<file path="src/rtl/ram_arbiter.sv">
// Two-port arbiter/sequencer for a single-port word RAM: port 0 = instruction fetch, port 1 = data.
// Define RAM_ARB_RR_EN for round-robin on conflict; otherwise port 1 has fixed priority.
module ram_arbiter #(
  parameter int BUS_WIDTH = 32,
  parameter int ADDR_W    = 32
) (
  input  logic                 clk,
  input  logic                 rst_n,
  input  logic [1:0]           req,
  input  logic [1:0]           we,
  input  logic [ADDR_W-1:0]    addr0,
  input  logic [ADDR_W-1:0]    addr1,
  input  logic [BUS_WIDTH-1:0] wdata0,
  input  logic [BUS_WIDTH-1:0] wdata1,
  output logic [1:0]           gnt,
  output logic [1:0]           done,
  output logic [BUS_WIDTH-1:0] rdata,
  output logic                 ram_cs,
  output logic                 ram_write,
  output logic [ADDR_W-1:0]    ram_addr,
  output logic [BUS_WIDTH-1:0] ram_wdata,
  input  logic [BUS_WIDTH-1:0] ram_rdata
);

  typedef enum logic [0:0] {
    ST_IDLE   = 1'b0,
    ST_ACCESS = 1'b1
  } state_t;

  state_t                 state_r;
  logic                   lat_owner_r;
  logic                   lat_we_r;
  logic                   owner_s;
  logic                   owner_we_s;
  logic [ADDR_W-1:0]      owner_addr_s;
  logic [BUS_WIDTH-1:0]   owner_wdata_s;
`ifdef RAM_ARB_RR_EN
  logic                   last_owner_r;
`endif

  // Owner selection among the currently requesting ports
  always_comb begin
    owner_s = 1'b0;
    if (req == 2'b11) begin
`ifdef RAM_ARB_RR_EN
      owner_s = ~last_owner_r;
`else
      owner_s = 1'b1;
`endif
    end else if (req[1]) begin
      owner_s = 1'b1;
    end else begin
      owner_s = 1'b0;
    end
  end

  // Route the selected port's command fields
  always_comb begin
    owner_we_s    = we[0];
    owner_addr_s  = addr0;
    owner_wdata_s = wdata0;
    if (owner_s) begin
      owner_we_s    = we[1];
      owner_addr_s  = addr1;
      owner_wdata_s = wdata1;
    end else begin
      owner_we_s    = we[0];
      owner_addr_s  = addr0;
      owner_wdata_s = wdata0;
    end
  end

  // Sequencer: latch the command in IDLE, drive the RAM for one ACCESS cycle, then answer
  always_ff @(posedge clk or negedge rst_n) begin
    if (!rst_n) begin
      state_r      <= ST_IDLE;
      lat_owner_r  <= 1'b0;
      lat_we_r     <= 1'b0;
      gnt          <= 2'b00;
      done         <= 2'b00;
      rdata        <= {BUS_WIDTH{1'b0}};
      ram_cs       <= 1'b0;
      ram_write    <= 1'b0;
      ram_addr     <= {ADDR_W{1'b0}};
      ram_wdata    <= {BUS_WIDTH{1'b0}};
`ifdef RAM_ARB_RR_EN
      last_owner_r <= 1'b1;
`endif
    end else begin
      done <= 2'b00;
      case (state_r)
        ST_IDLE: begin
          if (|req) begin
            state_r     <= ST_ACCESS;
            lat_owner_r <= owner_s;
            lat_we_r    <= owner_we_s;
            ram_cs      <= 1'b1;
            ram_write   <= owner_we_s;
            ram_addr    <= owner_addr_s;
            ram_wdata   <= owner_wdata_s;
            gnt         <= owner_s ? 2'b10 : 2'b01;
          end else begin
            state_r   <= ST_IDLE;
            ram_cs    <= 1'b0;
            ram_write <= 1'b0;
            gnt       <= 2'b00;
          end
        end
        ST_ACCESS: begin
          // ram_addr/ram_wdata intentionally keep their last value after the access
          state_r   <= ST_IDLE;
          ram_cs    <= 1'b0;
          ram_write <= 1'b0;
          gnt       <= 2'b00;
          done      <= lat_owner_r ? 2'b10 : 2'b01;
          if (!lat_we_r) begin
            rdata <= ram_rdata;
          end else begin
            rdata <= rdata;
          end
`ifdef RAM_ARB_RR_EN
          last_owner_r <= lat_owner_r;
`endif
        end
        default: begin
          state_r   <= ST_IDLE;
          ram_cs    <= 1'b0;
          ram_write <= 1'b0;
          gnt       <= 2'b00;
        end
      endcase
    end
  end

endmodule
</file>
<file path="config.mk">
export PLATFORM = ihp-sg13g2
export DESIGN_NAME = ram_arbiter
export DESIGN_NICKNAME = d
export VERILOG_FILES = /design/src/rtl/ram_arbiter.sv
export SDC_FILE = /design/constraint.sdc
export NUM_CORES = 1
export LEC_CHECK = 0
export ABC_AREA = 1
export BUFFER_PORTS_ARGS = -buffer_cell sg13g2_buf_1
export CAP_MARGIN = 25
export CORE_MARGIN = 20
export CORE_UTILIZATION = 30
export DETAILED_ROUTE_END_ITERATION = 10
export PLACE_DENSITY = 0.65
export SKIP_LAST_GASP = 1
export SLEW_MARGIN = 10
export SYNTH_ARGS = -nofsm -noshare
export SYNTH_HDL_FRONTEND = slang
export SYNTH_SLANG_ARGS = --single-unit
export TNS_END_PERCENT = 1
</file>
<file path="constraint.sdc">
create_clock -name clk -period 0.8 [get_ports clk]
set_clock_uncertainty 0.05 [all_clocks]
set_input_delay 0.16 -clock clk [delete_from_list [all_inputs] [get_ports clk]]
set_output_delay 0.16 -clock clk [all_outputs]
set_load 0.005 [all_outputs]
</file>
==> flow_metrics.tcl, run 1 <==
set metrics [dict create \
    outcome "complete, but fails checks" \
    violations "fanout limit, setup timing" \
    ios 268 \
    synth_top_area_cell "dfrbpq_1" \
    netlist_instances 647 \
    drtPass1Iterations 4 \
    p_leak_uw 1.15 \
    worstMarginPinSlew_ns 0.224 \
    rr_startpoint "state_r" \
    slew_headroom 0.911 \
    final_common_cell "nand2_1" \
    final-instance-count-excl-fill 1049 \
    power_density_nw_per_um2 1220 \
    yosys_warnings 1 \
    yosys-top-cells-area "dfrbpq_1 54%, nand2_1 28%, nand3_1 6.3%, o21ai_1 3.1%, buf_8 2.8%" \
    clock_sinks 104 \
    report.final.hold_viol_count 0 \
    grt_pass1_wl_um 40500 \
    syn_area_per_cell_um2 14.6 \
    antenna_found_initial 0 \
    tap-cell-count 0 \
    num_vias 5289 \
    clk_latency_ns 0.30 \
    critical_path_required_ns 0.94 \
    path_class "register to register" \
    core_um2 30800 \
    start_util 0.306 \
    ys_seq_area_frac 0.540 \
    rsz0062_at_grt "true" \
    grt_max_degree 17 \
    num_antenna_cells 0 \
    io_buffers 267 \
    gp_congestion 0.574 \
    r2r_cells 7 \
    grt_pass1_vias 5595 \
    dp_hpwl_um 21800 \
    holdWs_ns 0.0498 \
    placed_cells 981 \
    drtIter0Drc 209 \
    die_h_um 217 \
    cts_tree "built" \
    maxSlewViolCount 0 \
    wl_per_cell_um 25.5 \
    fmax_ghz 1.12 \
    crit_chain "inv_4 > nand2_2 > nand2_2 > buf_8 > buf_16 > nand2_1 > nand2_1" \
    die_area_um2 47200 \
    ant_nets 0 \
    setup_viol 101 \
    cp_max_fo 8 \
    cap_violations 0 \
    dp_worst_setup_slack_ns -0.227 \
    die_x_um 217 \
    overflow 0 \
    clkTransAtPathRegs_ns 0.03 \
    synth_area_um2 9430 \
    cts_made_buffers 17 \
    h-tree-depth 4 \
    final_util 0.453 \
    vias_per_cell 5.04 \
    synth_seq_cells 104 \
    hold_start "wdata0[8]" \
    cts_max_path_buffers 2 \
    drv_fanout 1 \
    areaGrowthSynthToFinish_pct 48.0 \
    synth_fp_nets 813 \
    finalPower_uw 17100 \
    drc 0 \
    cp_slowest_cell "dfrbpq_2" \
    nets 1202 \
    slowest_delay_ns 0.21 \
    ir_drop_uv 13700 \
    drive_gt1_frac 0.112 \
    arrival_ns 1.03 \
    period_minus_slack_ns 0.895 \
    synth.top_cell.area_share 0.540 \
    crit_path_end_kind "register" \
    grt_util_all_layers 0.0758 \
    rows 46 \
    hold_class "input pin to register" \
    crit_start "state_r" \
    fin_ws_ns -0.0953 \
    layout_common_cells "350 x nand2_1, 303 x buf_1, 103 x dfrbpq_1, 65 x nand3_1, 43 x inv_1" \
    ys_types 14 \
    min_path_cells 5 \
    period_share 1.12 \
    route.final.wire_length_um 26800 \
    cts_root_buf "buf_8" \
    start_kind "register" \
]
==> worst paths after layout <==
path                       slack, ns           end
max                             -0.1  ram_addr[25]
min                             0.05  ram_wdata[8]
max reg2reg                     -0.1  ram_addr[25]
min reg2reg                     0.22       done[0]
max in group asynchronous       0.15   ram_addr[0]
min in group asynchronous       0.20  ram_addr[25]
==> synth_stat cells, drive strengths merged <==
| library cell | number |
|---|---|
| nand3 | 65 |
| o21ai | 32 |
| buf | 44 |
| dfrbpq | 104 |
| a21o | 1 |
| nand2 | 361 |
| nand2b | 1 |
| nor2 | 2 |
| inv | 37 |
==> per-stage QoR <==
step,area [µm²],TNS [ns]
after floorplan,9440,0
after global placement,12200,-10.70
after detailed placement,12200,-13.68
after CTS,13700,-8.42
after global routing,14000,-15.09
final,14000,-5.91
==> kinds of logic after synthesis <==
group | after synthesis | share of synthesized area
AO/OA/AOI/OAI | 33 | 0.0321
buffers and inverters | 81 | 0.0839
AND/OR/NAND/NOR | 429 | 0.344
flip-flops | 104 | 0.540
==> final cells by class <==
type                    instances  area, µm²
fillers                      1892      16800
flip-flops and latches        104       5100
repair buffers                414       4230
multi-input cells             462       3580
clock buffers                  24        800
inverters                      37        209
clock inverters                 8       43.5
==> where the power goes <==
part,internal [µW],switching [µW],total (µW)
Sequential,8690,408,9100
Clock,3120,1590,4710
Combinational,1670,1610,3280
Total,13500,3600,17100
==> metal layers <==
metal | GRT usage | vias to the layer above | wire length (µm)
Metal3 | 0.116 | 74 | 11400
Metal5 | 0 | - | 0
Metal4 | 0.00250 | 0 | 709
Metal1 | - | 2870 | -
Metal2 | 0.195 | 2345 | 14700
==> sequential cells by signal (all words and copies together), names as in the netlist <==
name and flops:
ram_addr 32, ram_wdata 32, rdata 32, done 2, gnt 2, lat_owner_r 1, lat_we_r 1, ram_write 1
state_r 1
==> critical path: cells and delay by family, from the launching register on <==
| kind | cells | cell delay [ns] |
|---|---|---|
| buf+inv | 3 | 0.27 |
| flops | 1 | 0.21 |
| simple gates | 4 | 0.26 |
==> what timing repair did <==
item | in CTS | in global routing
setup buffers | 2 | 2
cloned | 0 | 0
hold buffers | 32 | 0
endpoints found under the setup margin | 179 | 202
gates resized for setup | 8 | 30
endpoints found under the hold margin | 32 | 0
pin swaps | 1 | 2
(Power assumes the default switching activity.)
==> inputs of run 2 (changes only) <==
Settings changed: PLACE_DENSITY 0.65 to 0.59.
==> run 2 against run 1 <==
  * First-iteration DRC count increased by 6.7%
  * Combinational power decreased by 4%
  * Critical endpoint is now rdata[24]
  * The flow still finishes with violations (fanout limit, setup timing)
  * Final cell count shrank 0.48%
  * Sequential share of layout area rose by 0.45 points
  * Clock power fell by 3%
  * Total power fell by 1.7%
  * Fmax fell by 4.3%
==> flow_metrics.tcl, run 2 (synthesized netlist as in run 1, its figures left out) <==
set metrics [dict create \
    p_clk_frac 0.272 \
    num_vias 5239 \
    ios 268 \
    grt_util_all_layers 0.0741 \
    report.final.hold_viol_count 0 \
    final-instance-count-excl-fill 1044 \
    arrival_ns 1.06 \
    drtIter0Drc 223 \
    final_common_cell "nand2_1" \
    cts_tree "built" \
    clock_sinks 104 \
    tap-cell-count 0 \
    antenna_found_initial 0 \
    worstMarginPinSlew_ns 0.208 \
    ir_drop_uv 39300 \
    path_common_cell "buf_2" \
    multi_input_area_um2 3550 \
    die_h_um 217 \
    placed_cells 983 \
    wl_per_cell_um 25.2 \
    fin_ws_ns -0.135 \
    min_path_cells 5 \
    r2r_cells 7 \
    largestRegisters "ram_addr: 32 flops, ram_wdata: 32 flops, rdata: 32 flops" \
    clk_latency_ns 0.29 \
    n_fill_cell 1928 \
    comb_power_share 0.187 \
    h-tree-depth 4 \
    crit_path_end_kind "register" \
    num_antenna_cells 0 \
    violations "fanout limit, setup timing" \
    setup_viol 99 \
    drtPass1Iterations 5 \
    gp_congestion 0.581 \
    ant_nets 0 \
    maxSlewViolCount 0 \
    vias_per_cell 5.02 \
    crit_chain "buf_2 > buf_2 > nand2b_2 > buf_1 > buf_8 > nand2_1 > o21ai_1" \
    p_int_uw 13300 \
    die_x_um 217 \
    cts_made_buffers 17 \
    core_um2 30800 \
    slew_headroom 0.917 \
    hold_class "input pin to register" \
    swShare 0.209 \
    nets 1204 \
    die_area_um2 47200 \
    layout_common_cells "358 x nand2_1, 305 x buf_1, 103 x dfrbpq_1, 65 x nand3_1, 43 x inv_1" \
    clkTransAtPathRegs_ns 0.03 \
    dp_hpwl_um 21500 \
    start_kind "register" \
    areaGrowthSynthToFinish_pct 46.2 \
    outcome "complete, but fails checks" \
    critical_path_required_ns 0.92 \
    cap_violations 0 \
    grt_pass1_wl_um 39400 \
    cp_max_fo 8 \
    slowest_delay_ns 0.19 \
    p_leak_uw 1.15 \
    cp_slowest_cell "dfrbpq_2" \
    final_util 0.448 \
    seqPwrFrac 0.541 \
    period_share 1.17 \
    seq_area_um2 5100 \
    drive_gt1_frac 0.0987 \
    cts_root_buf "buf_8" \
    switchingPower_uw 3510 \
    period_minus_slack_ns 0.935 \
    power_density_nw_per_um2 1220 \
    drv_fanout 1 \
    rows 46 \
    fmax_ghz 1.07 \
    drc 0 \
    path_class "register to register" \
    reg2reg_slack_ns -0.14 \
    start_util 0.306 \
    grt_pass1_vias 5541 \
    route.final.wire_length_um 26300 \
    holdWs_ns 0.0557 \
    cts_max_path_buffers 2 \
    overflow 0 \
    grt_max_degree 17 \
    rsz0062_at_grt "true" \
    io_buffers 267 \
]
==> run 2: cell types whose count changed in the layout (fill, tap and decap cells not counted), sizes merged <==
cell / previous run / this run
buf: 406 / 401
==> run 2: cell type report <==
type,instances,share of cell area
multi-input combinational,462,0.258
sequential,104,0.370
clock inverter,8,0.00316
inverter,37,0.0151
clock buffer,17,0.0543
timing repair buffer,416,0.300
==> run 2: through the flow <==
| stage | cell area [µm²] | TNS (ns) | setup slack, ns | total power, µW |
|---|---|---|---|---|
| after detailed placement | 12400 | -13.91 | -0.205 | 12200 |
| after global placement | 12400 | -12.12 | -0.168 | 12100 |
| after floorplan | 9440 | 0 | 0.00132 | 10300 |
| after global routing | 13800 | -17.39 | -0.186 | 17600 |
| final | 13800 | -6.95 | -0.135 | 16800 |
| after CTS | 13700 | -10.43 | -0.152 | 16900 |
==> run 2: what timing repair did <==
item,in CTS,in global routing
hold endpoints to repair,32,0
hold buffers,32,0
endpoints found under the setup margin,174,202
setup buffers,2,3
pin swaps,0,2
gates resized for setup,3,7
==> run 2: power by group through the flow <==
stage / clock [µW] / combinational (µW) / sequential, µW
final: 4570 / 3140 / 9090
after global routing: 4870 / 3540 / 9200
after CTS: 4700 / 3130 / 9090
after floorplan: 0 / 1220 / 9120
after global placement: 0 / 2980 / 9130
after detailed placement: 0 / 3000 / 9150
==> run 2: worst max-delay path, delay by kind of cell, from the launching register on <==
family | cells | cell delay [ns]
compound gates | 1 | 0.05
buf+inv | 4 | 0.41
flops | 1 | 0.19
simple gates | 2 | 0.12
==> run 2: path summary, 6_finish.rpt <==
path,from,end
max,state_r,rdata[24]
min,wdata0[31],ram_wdata[31]
max in group asynchronous,rst_n,rdata[22]
max reg2reg,state_r,rdata[24]
min in group asynchronous,rst_n,rdata[1]
min reg2reg,lat_owner_r,done[0]
==> run 2: routing by layer <==
metal / part of all wire / wire [µm] / GRT usage / up-vias
Metal3: 0.44 / 11400 / 0.116 / 77
Metal2: 0.54 / 14300 / 0.186 / 2290
Metal4: 0.020 / 533 / 0.00269 / 2
Metal5: 0.00019 / 5 / 0 / -
Metal1: - / - / - / 2870
==> inputs of run 3 (changes only) <==
--- a/config.mk
+++ b/config.mk
@@ -6,5 +6,4 @@
 export NUM_CORES = 1
 export LEC_CHECK = 0
-export ABC_AREA = 1
 export BUFFER_PORTS_ARGS = -buffer_cell sg13g2_buf_1
 export CAP_MARGIN = 25
@@ -12,5 +11,5 @@
 export CORE_UTILIZATION = 30
 export DETAILED_ROUTE_END_ITERATION = 10
-export PLACE_DENSITY = 0.59
+export PLACE_DENSITY = 0.6
 export SKIP_LAST_GASP = 1
 export SLEW_MARGIN = 10
==> constraint.sdc (replaced) <==
create_clock -name clk -period 0.8 [get_ports clk]
set_clock_uncertainty 0.05 [all_clocks]
set_input_delay 0.16 -clock clk [delete_from_list [all_inputs] [get_ports clk]]
set_output_delay 0.16 -clock clk [all_outputs]
set_load 0.02 [all_outputs]
==> run 3 against run 2 <==
  * The flow still finishes with violations (fanout limit, setup timing)
  * Non-clock buffer count rose by 24
  * Total power rose by 5.2%
  * Combinational power rose by 26%
  * Utilization rose by 4.0 points
  * Sequential cell count did not move
  * Hold slack got worse by 0.045 ns
  * Sequential power barely moved
  * Clock power barely moved
  * Critical path type unchanged
  * Highest routed layer is now Metal4
==> flow_metrics.tcl, run 3 <==
set metrics [dict create \
    outcome "complete, but fails checks" \
    violations "fanout limit, setup timing" \
    arrival_ns 1.11 \
    grt_util_all_layers 0.0756 \
    synth-main-ff-cell "dfrbpq_1" \
    largestRegisters "ram_addr: 32 flops, ram_wdata: 32 flops, rdata: 32 flops" \
    p_int_uw 13600 \
    seq_area_um2 5100 \
    synth_seq_cells 104 \
    tap-cell-count 0 \
    drive_gt1_frac 0.120 \
    ios 268 \
    finalPower_uw 17700 \
    cp_slowest_cell "dfrbpq_2" \
    clkTransAtPathRegs_ns 0.03 \
    vias_per_cell 5.58 \
    route.final.wire_length_um 26100 \
    die_area_um2 44800 \
    power_density_nw_per_um2 1270 \
    dp_hpwl_um 20800 \
    die_h_um 212 \
    areaGrowthSynthToFinish_pct 57.1 \
    die_x_um 212 \
    hold_class "input pin to register" \
    period_share 1.23 \
    drtIter0Drc 162 \
    routed-wl-metal4_um 376 \
    slowest_delay_ns 0.20 \
    final_common_cell "buf_1" \
    synth.top_cell.area_share 0.576 \
    start_kind "register" \
    rows 44 \
    setup_viol 200 \
    p_clk_frac 0.260 \
    period_minus_slack_ns 0.982 \
    io_buffers 267 \
    yosys_warnings 1 \
    clk_latency_ns 0.30 \
    critical_path_required_ns 0.93 \
    synth_fp_nets 615 \
    multi_input_area_um2 3180 \
    start_util 0.310 \
    fin_ws_ns -0.182 \
    switchingPower_uw 4100 \
    fmax_ghz 1.02 \
    grt_pass1_vias 5102 \
    comb_power_share 0.225 \
    wl_per_cell_um 29.9 \
    ys_seq_area_frac 0.576 \
    nets 1033 \
    report.final.hold_viol_count 0 \
    h-tree-depth 4 \
    overflow 0 \
    seqPwrFrac 0.516 \
    cts_max_path_buffers 2 \
    crit_chain "buf_8 > nor2b_2 > buf_8 > buf_2 > mux2_1" \
    ant_nets 0 \
    syn_area_per_cell_um2 19.7 \
    synth_common_cells "131 x a22oi_1, 104 x dfrbpq_1, 67 x nor2b_1" \
    clock_sinks 104 \
    core_um2 28500 \
    slew_headroom 0.931 \
    ys_types 15 \
    synth_top_area_cell "dfrbpq_1" \
    worstMarginPinSlew_ns 0.172 \
    grt_pass1_wl_um 37700 \
    wl_metal3_um 11200 \
    cts_root_buf "buf_8" \
    grt_max_degree 17 \
    cp_max_fo 8 \
    p_leak_uw 1.03 \
    yosysMostFrequentCell "a22oi_1" \
    antenna_found_initial 0 \
    drtPass1Iterations 4 \
    n_fill_cell 1651 \
    gp_congestion 0.596 \
    ir_drop_uv 19400 \
    crit_path_end_kind "register" \
    netlist_instances 449 \
    cts_made_buffers 17 \
    drc 0 \
    path_class "register to register" \
    num_antenna_cells 0 \
    path_common_cell "buf_8" \
    maxSlewViolCount 0 \
    yosys-top-cells-area "dfrbpq_1 58%, a22oi_1 16%, nor2b_1 6.9%, mux2_1 6.6%, nand2_1 5.3%" \
    synth_area_um2 8850 \
    wl_metal2_um 14600 \
    cap_violations 0 \
    num_vias 4874 \
    swShare 0.232 \
    rsz0062_at_grt "true" \
    layout_common_cells "297 x buf_1, 131 x a22oi_1, 103 x dfrbpq_1, 66 x nor2b_1, 65 x nand2_1" \
    cts_tree "built" \
    drv_fanout 1 \
    fin_tns_setup_ns -14.46 \
]
run 3: cell types whose count changed in the layout (fill, tap and decap cells not counted), moves of 17 or more:
cell | previous run | this run
a22oi_1 | 0 | 131
buf_8 | 35 | 52
dlygate4sd3_1 | 32 | 60
inv_1 | 43 | 8
mux2_1 | 0 | 32
nand2_1 | 358 | 65
nand3_1 | 65 | 0
nor2b_1 | 0 | 66
o21ai_1 | 32 | 0
run 3: critical path: cells and delay by family, from the launching register on:
| family | cells | cell delay (ns) |
|---|---|---|
| buf+inv | 3 | 0.29 |
| simple gates | 1 | 0.16 |
| mux | 1 | 0.16 |
| flops | 1 | 0.20 |
run 3: kinds of logic (layout without fill, tap and decap cells):
kind of cell	count (synthesis)	after routing	synth area share
AO/OA/AOI/OAI	132	132	0.162
buffers and inverters	41	465	0.0653
flip-flops	104	104	0.576
multiplexers	32	32	0.0657
AND/OR/NAND/NOR	140	140	0.131
run 3: cell type report:
type,count,share of cell area
clock buffer,17,0.0539
clock inverter,8,0.00313
multi-input combinational,304,0.229
sequential,104,0.367
timing repair buffer,440,0.347
run 3: final timing paths:
check                      depth (start not counted)  slack (ns)         to           from
setup / recovery                                   5       -0.18  rdata[26]        state_r
hold reg to reg                                    1        0.22    done[0]    lat_owner_r
min in group asynchronous                          2        0.14    done[0]          rst_n
hold / removal                                     2        0.01  rdata[27]  ram_rdata[27]
setup reg to reg                                   5       -0.18  rdata[26]        state_r
max in group asynchronous                          3        0.35   rdata[4]          rst_n
run 3: repair_timing:
action,CTS,global route
endpoints found under the hold margin,58,3
resized for setup,10,10
setup endpoints to repair,195,201
gates cloned,0,0
setup buffers,2,4
pin swaps,0,2
hold buffers,57,3
run 3: power by group through the flow:
stage                     logic, µW  registers (µW)  clock network (µW)
final                          3970            9110                4590
after floorplan                1310            9780                   0
after global placement         3650            9150                   0
after global routing           4270            9230                4880
after detailed placement       3670            9150                   0
after CTS                      3890            9110                4690
run 3: per-layer routing:
layer,vias to the layer above,global-route usage,share of wire
Metal5,-,0,0
Metal2,2240,0.198,0.56
Metal4,0,0,0.014
Metal1,2570,-,-
Metal3,64,0.114,0.43
run 3: metrics by stage:
stage / instance area, µm² / setup WS (ns) / hold WS (ns) / utilization / instances
after floorplan: 8850 / -0.0992 / 0.166 / - / 449
after global placement: 11900 / -0.235 / 0.212 / 0.417 / 782
after detailed placement: 11900 / -0.269 / 0.215 / 0.417 / 782
after CTS: 13700 / -0.168 / -0.00420 / 0.481 / 866
after global routing: 13900 / -0.209 / 0.00130 / 0.488 / 873
final: 13900 / -0.182 / 0.0102 / 0.488 / 873
